`config.mk`:
```
export PLATFORM = asap7
export DESIGN_NAME = controlador_sequenciador
export DESIGN_NICKNAME = d
export VERILOG_FILES = /design/src/rtl/controlador_sequenciador.sv
export SDC_FILE = /design/constraint.sdc
export NUM_CORES = 1
export LEC_CHECK = 0
export ABC_CLOCK_PERIOD_IN_PS = 160
export BUFFER_PORTS_ARGS = -buffer_cell BUFx4_ASAP7_75t_R
export CAP_MARGIN = 10
export CORE_UTILIZATION = 40
export CORNER = BC
export CTS_CLUSTER_SIZE = 20
export DETAILED_ROUTE_END_ITERATION = 8
export GPL_ROUTABILITY_DRIVEN = 0
export GPL_TIMING_DRIVEN = 1
export PLACE_DENSITY = 0.71
export SLEW_MARGIN = 20
export SYNTH_ARGS = -nofsm -noshare
export SYNTH_HDL_FRONTEND = slang
export SYNTH_SLANG_ARGS = --single-unit
export TNS_END_PERCENT = 20
```
`constraint.sdc`:
```
# times in ps, capacitances in fF
create_clock -name clock -period 160 [get_ports clock]
set_input_delay 24 -clock clock [delete_from_list [all_inputs] [get_ports clock]]
set_output_delay 24 -clock clock [all_outputs]
set_load 3 [all_outputs]
```
`src/rtl/controlador_sequenciador.sv`:
```
// SAP-1 controller-sequencer: six-state one-hot ring (T1..T6) and an opcode
// decoder producing the datapath control word, with a sticky halt.
module controlador_sequenciador #(
    parameter logic [3:0] OP_LDA = 4'b0000,
    parameter logic [3:0] OP_ADD = 4'b0001,
    parameter logic [3:0] OP_SUB = 4'b0010,
    parameter logic [3:0] OP_JMP = 4'b0011,
    parameter logic [3:0] OP_OUT = 4'b1110,
    parameter logic [3:0] OP_HLT = 4'b1111
) (
    input  logic       clock,
    input  logic       clear,
    input  logic [3:0] opcode,
    output logic [5:0] t_state,
    output logic       cp,
    output logic       ep,
    output logic       jp,
    output logic       lm,
    output logic       ce,
    output logic       li,
    output logic       ei,
    output logic       la,
    output logic       ea,
    output logic       su,
    output logic       eu,
    output logic       lb,
    output logic       lo,
    output logic       hlt
);

    typedef enum logic [5:0] {
        T1 = 6'b000001,
        T2 = 6'b000010,
        T3 = 6'b000100,
        T4 = 6'b001000,
        T5 = 6'b010000,
        T6 = 6'b100000
    } state_t;

    state_t state_q, state_d;
    logic   halted_q, halted_d;

    always_ff @(posedge clock) begin
        if (!clear) begin
            state_q  <= T1;
            halted_q <= 1'b0;
        end else begin
            state_q  <= state_d;
            halted_q <= halted_d;
        end
    end

    // While clear is low the ring is shown at T1 even before the reset edge.
    assign t_state = clear ? state_q : T1;

    always_comb begin
        state_d  = state_q;
        halted_d = halted_q;
        cp = 1'b0; ep = 1'b0; jp = 1'b0; lm = 1'b0;
        ce = 1'b0; li = 1'b0; ei = 1'b0; la = 1'b0;
        ea = 1'b0; su = 1'b0; eu = 1'b0; lb = 1'b0;
        lo = 1'b0; hlt = 1'b0;

        if (halted_q) begin
            hlt = 1'b1;
        end else begin
            unique case (state_q)
                T1: begin ep = 1'b1; lm = 1'b1; state_d = T2; end
                T2: begin cp = 1'b1; state_d = T3; end
                T3: begin ce = 1'b1; li = 1'b1; state_d = T4; end
                T4: begin
                    state_d = T5;
                    case (opcode)
                        OP_LDA, OP_ADD, OP_SUB: begin ei = 1'b1; lm = 1'b1; end
                        OP_JMP: begin ei = 1'b1; jp = 1'b1; end
                        OP_OUT: begin ea = 1'b1; lo = 1'b1; end
                        // Ring stays parked at T4 once halted.
                        OP_HLT: begin hlt = 1'b1; halted_d = 1'b1; state_d = T4; end
                        default: ;
                    endcase
                end
                T5: begin
                    state_d = T6;
                    case (opcode)
                        OP_LDA: begin ce = 1'b1; la = 1'b1; end
                        OP_ADD, OP_SUB: begin ce = 1'b1; lb = 1'b1; end
                        default: ;
                    endcase
                end
                T6: begin
                    state_d = T1;
                    case (opcode)
                        OP_ADD: begin eu = 1'b1; la = 1'b1; end
                        OP_SUB: begin eu = 1'b1; la = 1'b1; su = 1'b1; end
                        default: ;
                    endcase
                end
                default: state_d = T1;
            endcase
        end

        if (!clear) begin
            cp = 1'b0; ep = 1'b0; jp = 1'b0; lm = 1'b0;
            ce = 1'b0; li = 1'b0; ei = 1'b0; la = 1'b0;
            ea = 1'b0; su = 1'b0; eu = 1'b0; lb = 1'b0;
            lo = 1'b0; hlt = 1'b0;
        end
    end

endmodule

```
==> impl_metrics.py, run 1 <==
metrics = {
    "worst_hold_path": {
        "min_from": "clear",
        "holdCritPathClass": "input pin to flip-flop",
    },
    "synthesis": {
        "yosysTopAreaCellShare_pct": 24.0,
        "ys_warn_count": 1,
        "synthCells": 79,
        "yosysSeqAreaShare_pct": 24.0,
        "postSynthAreaPerCell_um2": 0.108,
        "synth_xor_xnor_area_share_pct": 1.88,
        "synth_comb_area_leader": "simple AND/OR/NAND/NOR gates",
        "syn_area_um2": 8.52,
        "yosys-top-cells-area": "DFFHQNx1 (24%), AND3x1 (11%), OA211x2 (9.6%)",
        "syn-num-nets": 85,
        "synth_top_area_cell": "DFFHQNx1",
        "synth_simple_gate_area_share_pct": 39.9,
        "synth_compound_area_share_pct": 22.9,
        "yosysUniqueCellTypes": 20,
        "synth_fa_ha_area_share_pct": 0,
        "yosys_register_bits": 7,
    },
    "clocking": {
        "clock_tree.root_cell": "BUFx2",
        "htree_levels": 1,
        "cts_buffers": 3,
        "cts_tree": "built",
        "clk_pin_slew_worst_paths_ps": 13,
        "cts_buffer_depth": 2,
        "clkSinkCount": 7,
        "clk_latency_ps": 29,
    },
    "timing": {
        "hold_viol_final": 0,
        "slew_viol_final": 0,
        "fin_ws_ps": -36.4,
        "worst_clock_skew_ps": 2.12,
        "rsz0062_at_grt": "yes",
        "tightest_slew_ps": 27.1,
        "setup_viol": 15,
        "period_needed_ps": 196,
        "post-route-period-util_pct": 123,
        "fmax_ghz": 5.09,
        "slew_headroom_pct": 91.5,
    },
    "floorplan": {
        "fp.coreArea_um2": 19.6,
        "dieHeight_um": 6.61,
        "ios": 26,
        "die_area_um2": 43.7,
        "start_util_pct": 43.5,
        "rows": 16,
        "die_w_um": 6.61,
    },
    "run_status": {
        "status": "complete, but fails checks",
        "violations": "negative setup slack",
    },
    "critical_path": {
        "critical_path.endpoint_type": "output pin",
        "crit_fanout": 4,
        "startpoint": "state_q[3]",
        "crit_required_ps": 136,
        "reg2reg_slack_ps": 4,
        "worstSetupStartpointType": "flip-flop",
        "cp.arrival_ps": 172,
        "timing_worst_setup_path_type": "flip-flop to output pin",
        "r2r_start": "state_q[4]",
    },
    "global_route": {
        "grt_max_degree": 12,
        "grt_pass1_vias": 917,
        "grt_pass1_wl_um": 377,
        "track_usage_pct": 6.86,
        "grt-ovfl-total": 0,
    },
    "placed_design": {
        "dp_hpwl_um": 178,
        "numPortBuffers": 25,
        "post-place-ws_ps": -17.3,
        "dp.cells": 151,
    },
    "routing": {
        "drt_first_iter_violations": 12,
        "postRouteAntennaNets": 0,
        "wl_per_cell_um": 1.50,
        "wirelength_um": 240,
        "first_pass_iters": 3,
        "drt-vias-per-instance": 6.04,
        "vias": 967,
        "drc_errors": 0,
    },
    "layout": {
        "stdcell_count": 160,
        "fillerInstances": 104,
        "area_growth_pct": 81.2,
        "diodes": 0,
        "final_common_cell": "BUFx3",
        "final_cell_mix": "BUFx3 (23), BUFx6f (12), AND3x1 (11)",
        "drive_gt1_share_pct": 70.3,
        "final_nets": 135,
    },
    "power_and_ir_drop": {
        "power_density_nw_per_um2": 15200,
        "irDropWorstVdd_uv": 6360,
        "p_leak_nw": 13.1,
    },
    "run": {
        "drv_cap": 0,
    },
}
-- worst paths after layout --
| check | to | cells past startpoint |
|---|---|---|
| hold reg to reg | state_q[0] | 3 |
| setup reg to reg | state_q[3] | 6 |
| hold / removal | state_q[4] | 3 |
| setup / recovery | lm | 5 |
-- final cells by class --
type	instances	area [um2]	share of cell area (%)
Multi-Input combinational cell	55	6.18	40.1
Timing Repair Buffer	50	5.39	35.0
Sequential cell	7	2.04	13.2
Tap cell	32	0.933	6.05
Inverter	12	0.583	3.78
Clock buffer	4	0.292	1.89
-- metal layers --
layer	global-route usage, %	wire length (um)
M2	13.4	85
M7	0	0
M5	2.61	10
M3	14.2	122
M4	3.14	21
M6	0	0
-- flip-flops by register name, summed over array words and instances, names as in the netlist --
name and flops:
halted_q 1, state_q 6
-- critical path, stage by stage, from the launching register on --
cell,delay (ps)
DFFHQNx1,45
AND4x1,27
AND3x1,22
AND3x1,21
AO21x1,14
BUFx4f,14
-- repair_timing --
item                                    4_1_cts  5_1_grt
resized for setup                            30        9
cloned                                        0        0
pin swaps                                    15        8
endpoints found under the setup margin       17       19
setup buffers                                 3        2
hold endpoints to repair                      0        0
hold buffers                                  0        0
-- stage by stage --
stage	setup TNS [ps]	total power [mW]	cell area, um2	util (%)	hold WS [ps]
3_5_place_dp	-90.4	0.163	13.4	68.2	63.1
3_3_place_gp	-74.3	0.163	13.4	68.2	63.2
2_1_floorplan	-33.1	0.130	8.59	-	50.7
5_1_grt	-479	0.241	15.4	78.7	34.0
4_1_cts	-450	0.229	14.8	75.6	32.8
6_report	-414	0.235	15.4	78.7	34.8
-- Yosys cell counts --
library cell / count
INVx1: 12
AND3x1: 11
AND2x2: 9
DFFHQNx1: 7
OA211x2: 7
OA21x2: 6
BUFx2: 4
NAND2x1: 4
AND4x1: 3
AO21x1: 3
AND3x2: 2
AND4x2: 2
AND5x1: 2
AND2x4: 1
AO33x2: 1
BUFx6f: 1
NOR2x1: 1
OAI21x1: 1
OR2x2: 1
XOR2x2: 1
-- report_power, final --
| part | internal, mW | leakage (nW) | switching [mW] |
|---|---|---|---|
| logic | 0.0567 | 11.8 | 0.0419 |
| registers | 0.0722 | 1.12 | 0.00304 |
| clock network | 0.0330 | 0.174 | 0.0281 |
-- cell families (layout without fill, tap and decap cells) --
group                     Yosys count  in the layout
buffers and inverters              17             66
AOI/OAI and AO/OA                  18             18
and+or+nand+nor                    36             36
DFF                                 7              7
xor gates and xnor gates            1              1
(Power assumes the default switching activity.)
==> run 2: changes to the inputs <==
ABC_CLOCK_PERIOD_IN_PS = 190   (was 160)
PLACE_DENSITY = 0.69   (was 0.71)
clock period = 190 ps   (was 160 ps; I/O delays follow)
==> run 2 against run 1 <==
  * The flow still finishes with violations (negative setup slack)
  * Clock skew fell by 0.54 ps
  * Wire length down 9.2%
  * Worst hold slack got worse by 6.7 ps
  * Setup slack better by 22 ps
  * Sequential share of layout area rose by 1.3 points
  * Total power is 9.0% lower
  * Critical path depth did not move
  * Clock power is 32% higher
  * First-iteration DRC count is 75% higher
  * Sequential power fell by 16%
  * Flip-flop and latch count is the same
  * Highest routed layer unchanged
==> impl_metrics.py, run 2 (synthesis gave the netlist of run 1 again) <==
metrics = {
    "timing": {
        "tightest_slew_ps": 30.9,
        "post-route-period-util_pct": 108,
        "rsz0062_at_grt": "yes",
        "hold_ws_ps": 28.1,
        "slew_headroom_pct": 90.3,
        "hold_viol_final": 0,
        "fin_ws_ps": -14.4,
        "slew_viol_final": 0,
        "worst_clock_skew_ps": 1.59,
        "fmax_ghz": 4.89,
        "period_needed_ps": 204,
        "tns_ps": -101,
        "setup_viol": 12,
    },
    "power_and_ir_drop": {
        "power_density_nw_per_um2": 15200,
        "total_power_mw": 0.214,
        "p_leak_nw": 11.3,
        "irDropWorstVdd_uv": 7940,
    },
    "layout": {
        "diodes": 0,
        "final_util_pct": 71.8,
        "final_cell_area_um2": 14.1,
        "final_nets": 124,
        "largest_reg_flops": 6,
        "stdcell_count": 149,
        "top_register": "state_q",
        "final_common_cell": "BUFx4",
        "final_cell_mix": "BUFx4 (15), BUFx3 (14), INVx1 (11), AND3x1 (11), AND2x2 (9)",
        "area_growth_pct": 65.2,
        "reg_top3": "state_q (6), halted_q (1)",
        "drive_gt1_share_pct": 65.0,
    },
    "critical_path": {
        "critical_path.endpoint_type": "output pin",
        "slowest_delay_ps": 47,
        "timing_worst_setup_path_type": "flip-flop to output pin",
        "slowest_stage": "DFFHQNx1",
        "crit_fanout": 5,
        "path_cells": "AND4x1, AND3x4, AO21x1, AND2x2, BUFx6f",
        "worstSetupStartpointType": "flip-flop",
        "cp.arrival_ps": 176,
        "crit_required_ps": 162,
        "crit_buf_inv": 1,
        "cp_top_family": "simple AND/OR/NAND/NOR gates",
    },
    "floorplan": {
        "fp.coreArea_um2": 19.6,
        "ios": 26,
        "dieHeight_um": 6.61,
        "die_w_um": 6.61,
        "rows": 16,
        "die_area_um2": 43.7,
        "start_util_pct": 43.5,
    },
    "clocking": {
        "clock_tree.root_cell": "BUFx2",
        "cts_buffer_depth": 2,
        "clk_pin_slew_worst_paths_ps": 13,
        "htree_levels": 1,
        "cts_buffers": 3,
        "cts_tree": "built",
        "clk_latency_ps": 28,
        "clkSinkCount": 7,
    },
    "routing": {
        "first_pass_iters": 2,
        "drt-vias-per-instance": 6.10,
        "drt_first_iter_violations": 21,
        "wirelength_um": 218,
        "vias": 909,
        "drc_errors": 0,
        "postRouteAntennaNets": 0,
        "wl_per_cell_um": 1.46,
    },
    "global_route": {
        "grt-ovfl-total": 0,
        "track_usage_pct": 6.50,
        "grt_max_degree": 12,
        "grt_pass1_wl_um": 358,
        "grt_pass1_vias": 904,
    },
    "placed_design": {
        "dp.cells": 139,
        "dp_hpwl_um": 163,
        "place_area_um2": 12.3,
        "post-place-ws_ps": 5.27,
        "numPortBuffers": 25,
    },
    "worst_hold_path": {
        "holdCritPathClass": "input pin to flip-flop",
    },
    "run": {
        "drv_cap": 0,
    },
    "run_status": {
        "status": "complete, but fails checks",
        "violations": "negative setup slack",
    },
}
## run 2: cell types whose count changed in the layout (fill, tap and decap cells not counted)
cell,before,now
BUFx12,0,1
AND2x4,3,1
BUFx2,4,3
BUFx4,8,15
AND2x2,7,9
BUFx3,23,14
BUFx6f,12,4
INVx2,4,1
BUFx4f,7,6
INVx1,8,11
## run 2: final timing paths
path / start / endpoint / slack, ps / cells past startpoint
min: clear / state_q[0] / 28 / 3
min reg2reg: halted_q / state_q[5] / 68 / 2
max: state_q[4] / hlt / -14 / 5
max reg2reg: state_q[4] / state_q[3] / 41 / 5
## run 2: power by group
group	switching [mW]	internal, mW	leakage, nW
combinational	0.0327	0.0375	9.77
clock	0.0241	0.0562	0.359
sequential	0.00256	0.0607	1.12
total	0.0594	0.154	11.3
## run 2: layer usage
metal / global-route usage [%] / routed length [um]
M2: 12.8 / 78
M3: 12.9 / 110
M4: 2.94 / 14
M5: 3.21 / 15
M6: 0 / 0
M7: 0 / 0
## run 2: worst reg2reg max path: cells and delay by family, from the launching register on
family,cells,stage delay [ps]
buffers and inverters,1,13
AND/OR/NAND/NOR,2,52
flip-flops,1,47
AO/OA/AOI/OAI,2,31
## run 2: cell type report
class / count / area [um2]
clock buffers: 4 / 0.452
fillers: 110 / 5.53
inverters: 12 / 0.539
multi-input cells: 55 / 6.07
flip-flops and latches: 7 / 2.04
well taps: 32 / 0.933
repair buffers: 39 / 4.04
## run 2: repair_timing
| item | in CTS | in global routing |
|---|---|---|
| pin swaps | 11 | 1 |
| setup buffers | 5 | 1 |
| endpoints found under the setup margin | 14 | 14 |
| hold buffers | 0 | 0 |
| gates resized for setup | 19 | 0 |
==> run 3: changes to the inputs <==
--- a/config.mk
+++ b/config.mk
@@ -10,3 +10,5 @@
 export CAP_MARGIN = 10
-export CORE_UTILIZATION = 40
+export CELL_PAD_IN_SITES_DETAIL_PLACEMENT = 1
+export CELL_PAD_IN_SITES_GLOBAL_PLACEMENT = 1
+export CORE_UTILIZATION = 35
 export CORNER = BC
@@ -16,3 +18,3 @@
 export GPL_TIMING_DRIVEN = 1
-export PLACE_DENSITY = 0.69
+export PLACE_DENSITY = 0.8
 export SLEW_MARGIN = 20
--- a/constraint.sdc
+++ b/constraint.sdc
@@ -4,2 +4,2 @@
 set_output_delay 28.5 -clock clock [all_outputs]
-set_load 3 [all_outputs]
+set_load 2 [all_outputs]
==> run 3 against run 2 <==
  * The run still ends with negative setup slack unresolved
  * Worst hold slack improved by 0.51 ps
  * Total power decreased by 14%
  * Register-to-register slack improved by 3 ps
  * Critical path depth unchanged
  * Global-route usage increased by 0.27 points
  * Wire length increased by 19%
  * Maximum frequency decreased by 0.82%
  * Clock skew decreased by 0.23 ps
  * Critical path type unchanged
  * Critical endpoint is now jp
  * Largest cell class unchanged
==> impl_metrics.py, run 3 (synthesis gave the netlist of run 1 again) <==
metrics = {
    "run_status": {
        "status": "complete, but fails checks",
        "violations": "negative setup slack",
    },
    "critical_path": {
        "r2r_start": "state_q[2]",
        "crit_fanout": 6,
        "cp.arrival_ps": 178,
        "ff2ff_path_depth": 5,
        "crit_required_ps": 162,
        "startpoint": "state_q[4]",
        "worstSetupStartpointType": "flip-flop",
        "timing.critical_path.to": "jp",
        "critical_path.endpoint_type": "output pin",
        "timing_worst_setup_path_type": "flip-flop to output pin",
        "r2r-end": "state_q[0]",
        "reg2reg_slack_ps": 44,
    },
    "timing": {
        "worst_clock_skew_ps": 1.35,
        "setup_viol": 13,
        "slew_viol_final": 0,
        "slew_headroom_pct": 91.1,
        "fin_ws_ps": -16.1,
        "period_needed_ps": 206,
        "fmax_ghz": 4.85,
        "post-route-period-util_pct": 108,
        "hold_ws_ps": 28.7,
        "rsz0062_at_grt": "yes",
        "hold_viol_final": 0,
        "tightest_slew_ps": 28.5,
    },
    "routing": {
        "wl_per_cell_um": 1.72,
        "dr_wl_m3_um": 135,
        "wirelength_um": 259,
        "m4WireLength_um": 20,
        "drt-vias-per-instance": 6.01,
        "drt_first_iter_violations": 15,
        "first_pass_iters": 2,
        "routedLengthm2_um": 93,
        "vias": 908,
        "highest_layer": "M5",
        "postRouteAntennaNets": 0,
        "drc_errors": 0,
    },
    "floorplan": {
        "start_util_pct": 38.2,
        "die_w_um": 6.93,
        "dieHeight_um": 6.93,
        "die_area_um2": 48.1,
        "fp.coreArea_um2": 22.3,
        "ios": 26,
        "rows": 17,
    },
    "clocking": {
        "cts_tree": "built",
        "clkSinkCount": 7,
        "holdBufCountCts": 0,
        "clk_latency_ps": 28,
        "clock_tree.root_cell": "BUFx2",
        "cts_buffer_depth": 2,
        "clk_pin_slew_worst_paths_ps": 12,
        "cts_buffers": 3,
        "htree_levels": 1,
    },
    "layout": {
        "final_nets": 124,
        "final_cell_mix": "BUFx4 (16), BUFx3 (14), INVx1 (10), AND3x1 (10), AND2x2 (9)",
        "diodes": 0,
        "largest_reg_flops": 6,
        "area_growth_pct": 62.7,
        "final_util_pct": 62.1,
        "final_cell_area_um2": 13.9,
        "fillerInstances": 204,
        "final_common_cell": "BUFx4",
        "drive_gt1_share_pct": 66.7,
        "reg_top3": "state_q (6), halted_q (1)",
        "top_register": "state_q",
    },
    "placed_design": {
        "place_area_um2": 12.3,
        "numPortBuffers": 25,
        "dp_hpwl_um": 181,
    },
    "global_route": {
        "grt_max_degree": 12,
        "grt_pass1_wl_um": 408,
        "grt_pass1_vias": 896,
        "track_usage_pct": 6.77,
        "grt-ovfl-total": 0,
    },
    "power_and_ir_drop": {
        "p_leak_nw": 11.1,
        "irDropWorstVdd_uv": 6160,
        "power_density_nw_per_um2": 13300,
    },
    "worst_hold_path": {
        "min_from": "clear",
        "holdCritPathClass": "input pin to flip-flop",
    },
    "run": {
        "drv_cap": 0,
    },
}
run 3: what timing repair did:
action,in CTS,in global routing
setup endpoints to repair,14,14
pin swaps,13,6
setup buffers,5,1
gates resized for setup,17,4
run 3: worst max-delay path, cell delays in order, from the launching register on:
cell      delay [ps]
DFFHQNx2          49
AND4x1            29
AND3x4            24
AND2x4            16
AND3x4            19
BUFx6f            12
run 3: worst min path at each step:
stage | to | slack, ps | depth (start not counted)
after floorplan | state_q[0] | 55 | 3
after global placement | state_q[0] | 59 | 3
after detailed placement | state_q[0] | 59 | 3
after CTS | state_q[0] | 27 | 3
after global routing | state_q[0] | 28 | 3
final | state_q[0] | 29 | 3
run 3: report_power, final:
group / switching (mW) / internal (mW)
combinational: 0.0307 / 0.0392
sequential: 0.00302 / 0.0608
clock: 0.0232 / 0.0278
total: 0.0569 / 0.128
run 3: metrics by stage:
stage               setup slack (ps)  cells  TNS (ps)  power [mW]
floorplan                       13.9     79         0       0.108
global placement                5.18    141         0       0.126
detailed placement              3.31    141         0       0.127
CTS                            -15.1    150      -124       0.184
global route                   -19.5    151      -179       0.189
finish                         -16.1    151      -123       0.185
run 3: area by class of cell:
cell class / count / area (um2) / share of cell area (%)
multi-input combinational: 55 / 5.90 / 42.6
sequential: 7 / 2.06 / 14.8
timing repair buffer: 39 / 4.05 / 29.3
tap: 34 / 0.991 / 7.16
clock buffer: 4 / 0.292 / 2.11
inverter: 12 / 0.554 / 4.00
run 3: metal layers:
layer | vias to the layer above | track usage [%]
M5 | 0 | 2.80
M3 | 54 | 14.4
M4 | 21 | 3.34
M6 | 0 | 0
M1 | 352 | -
M2 | 481 | 12.3
M7 | - | 0
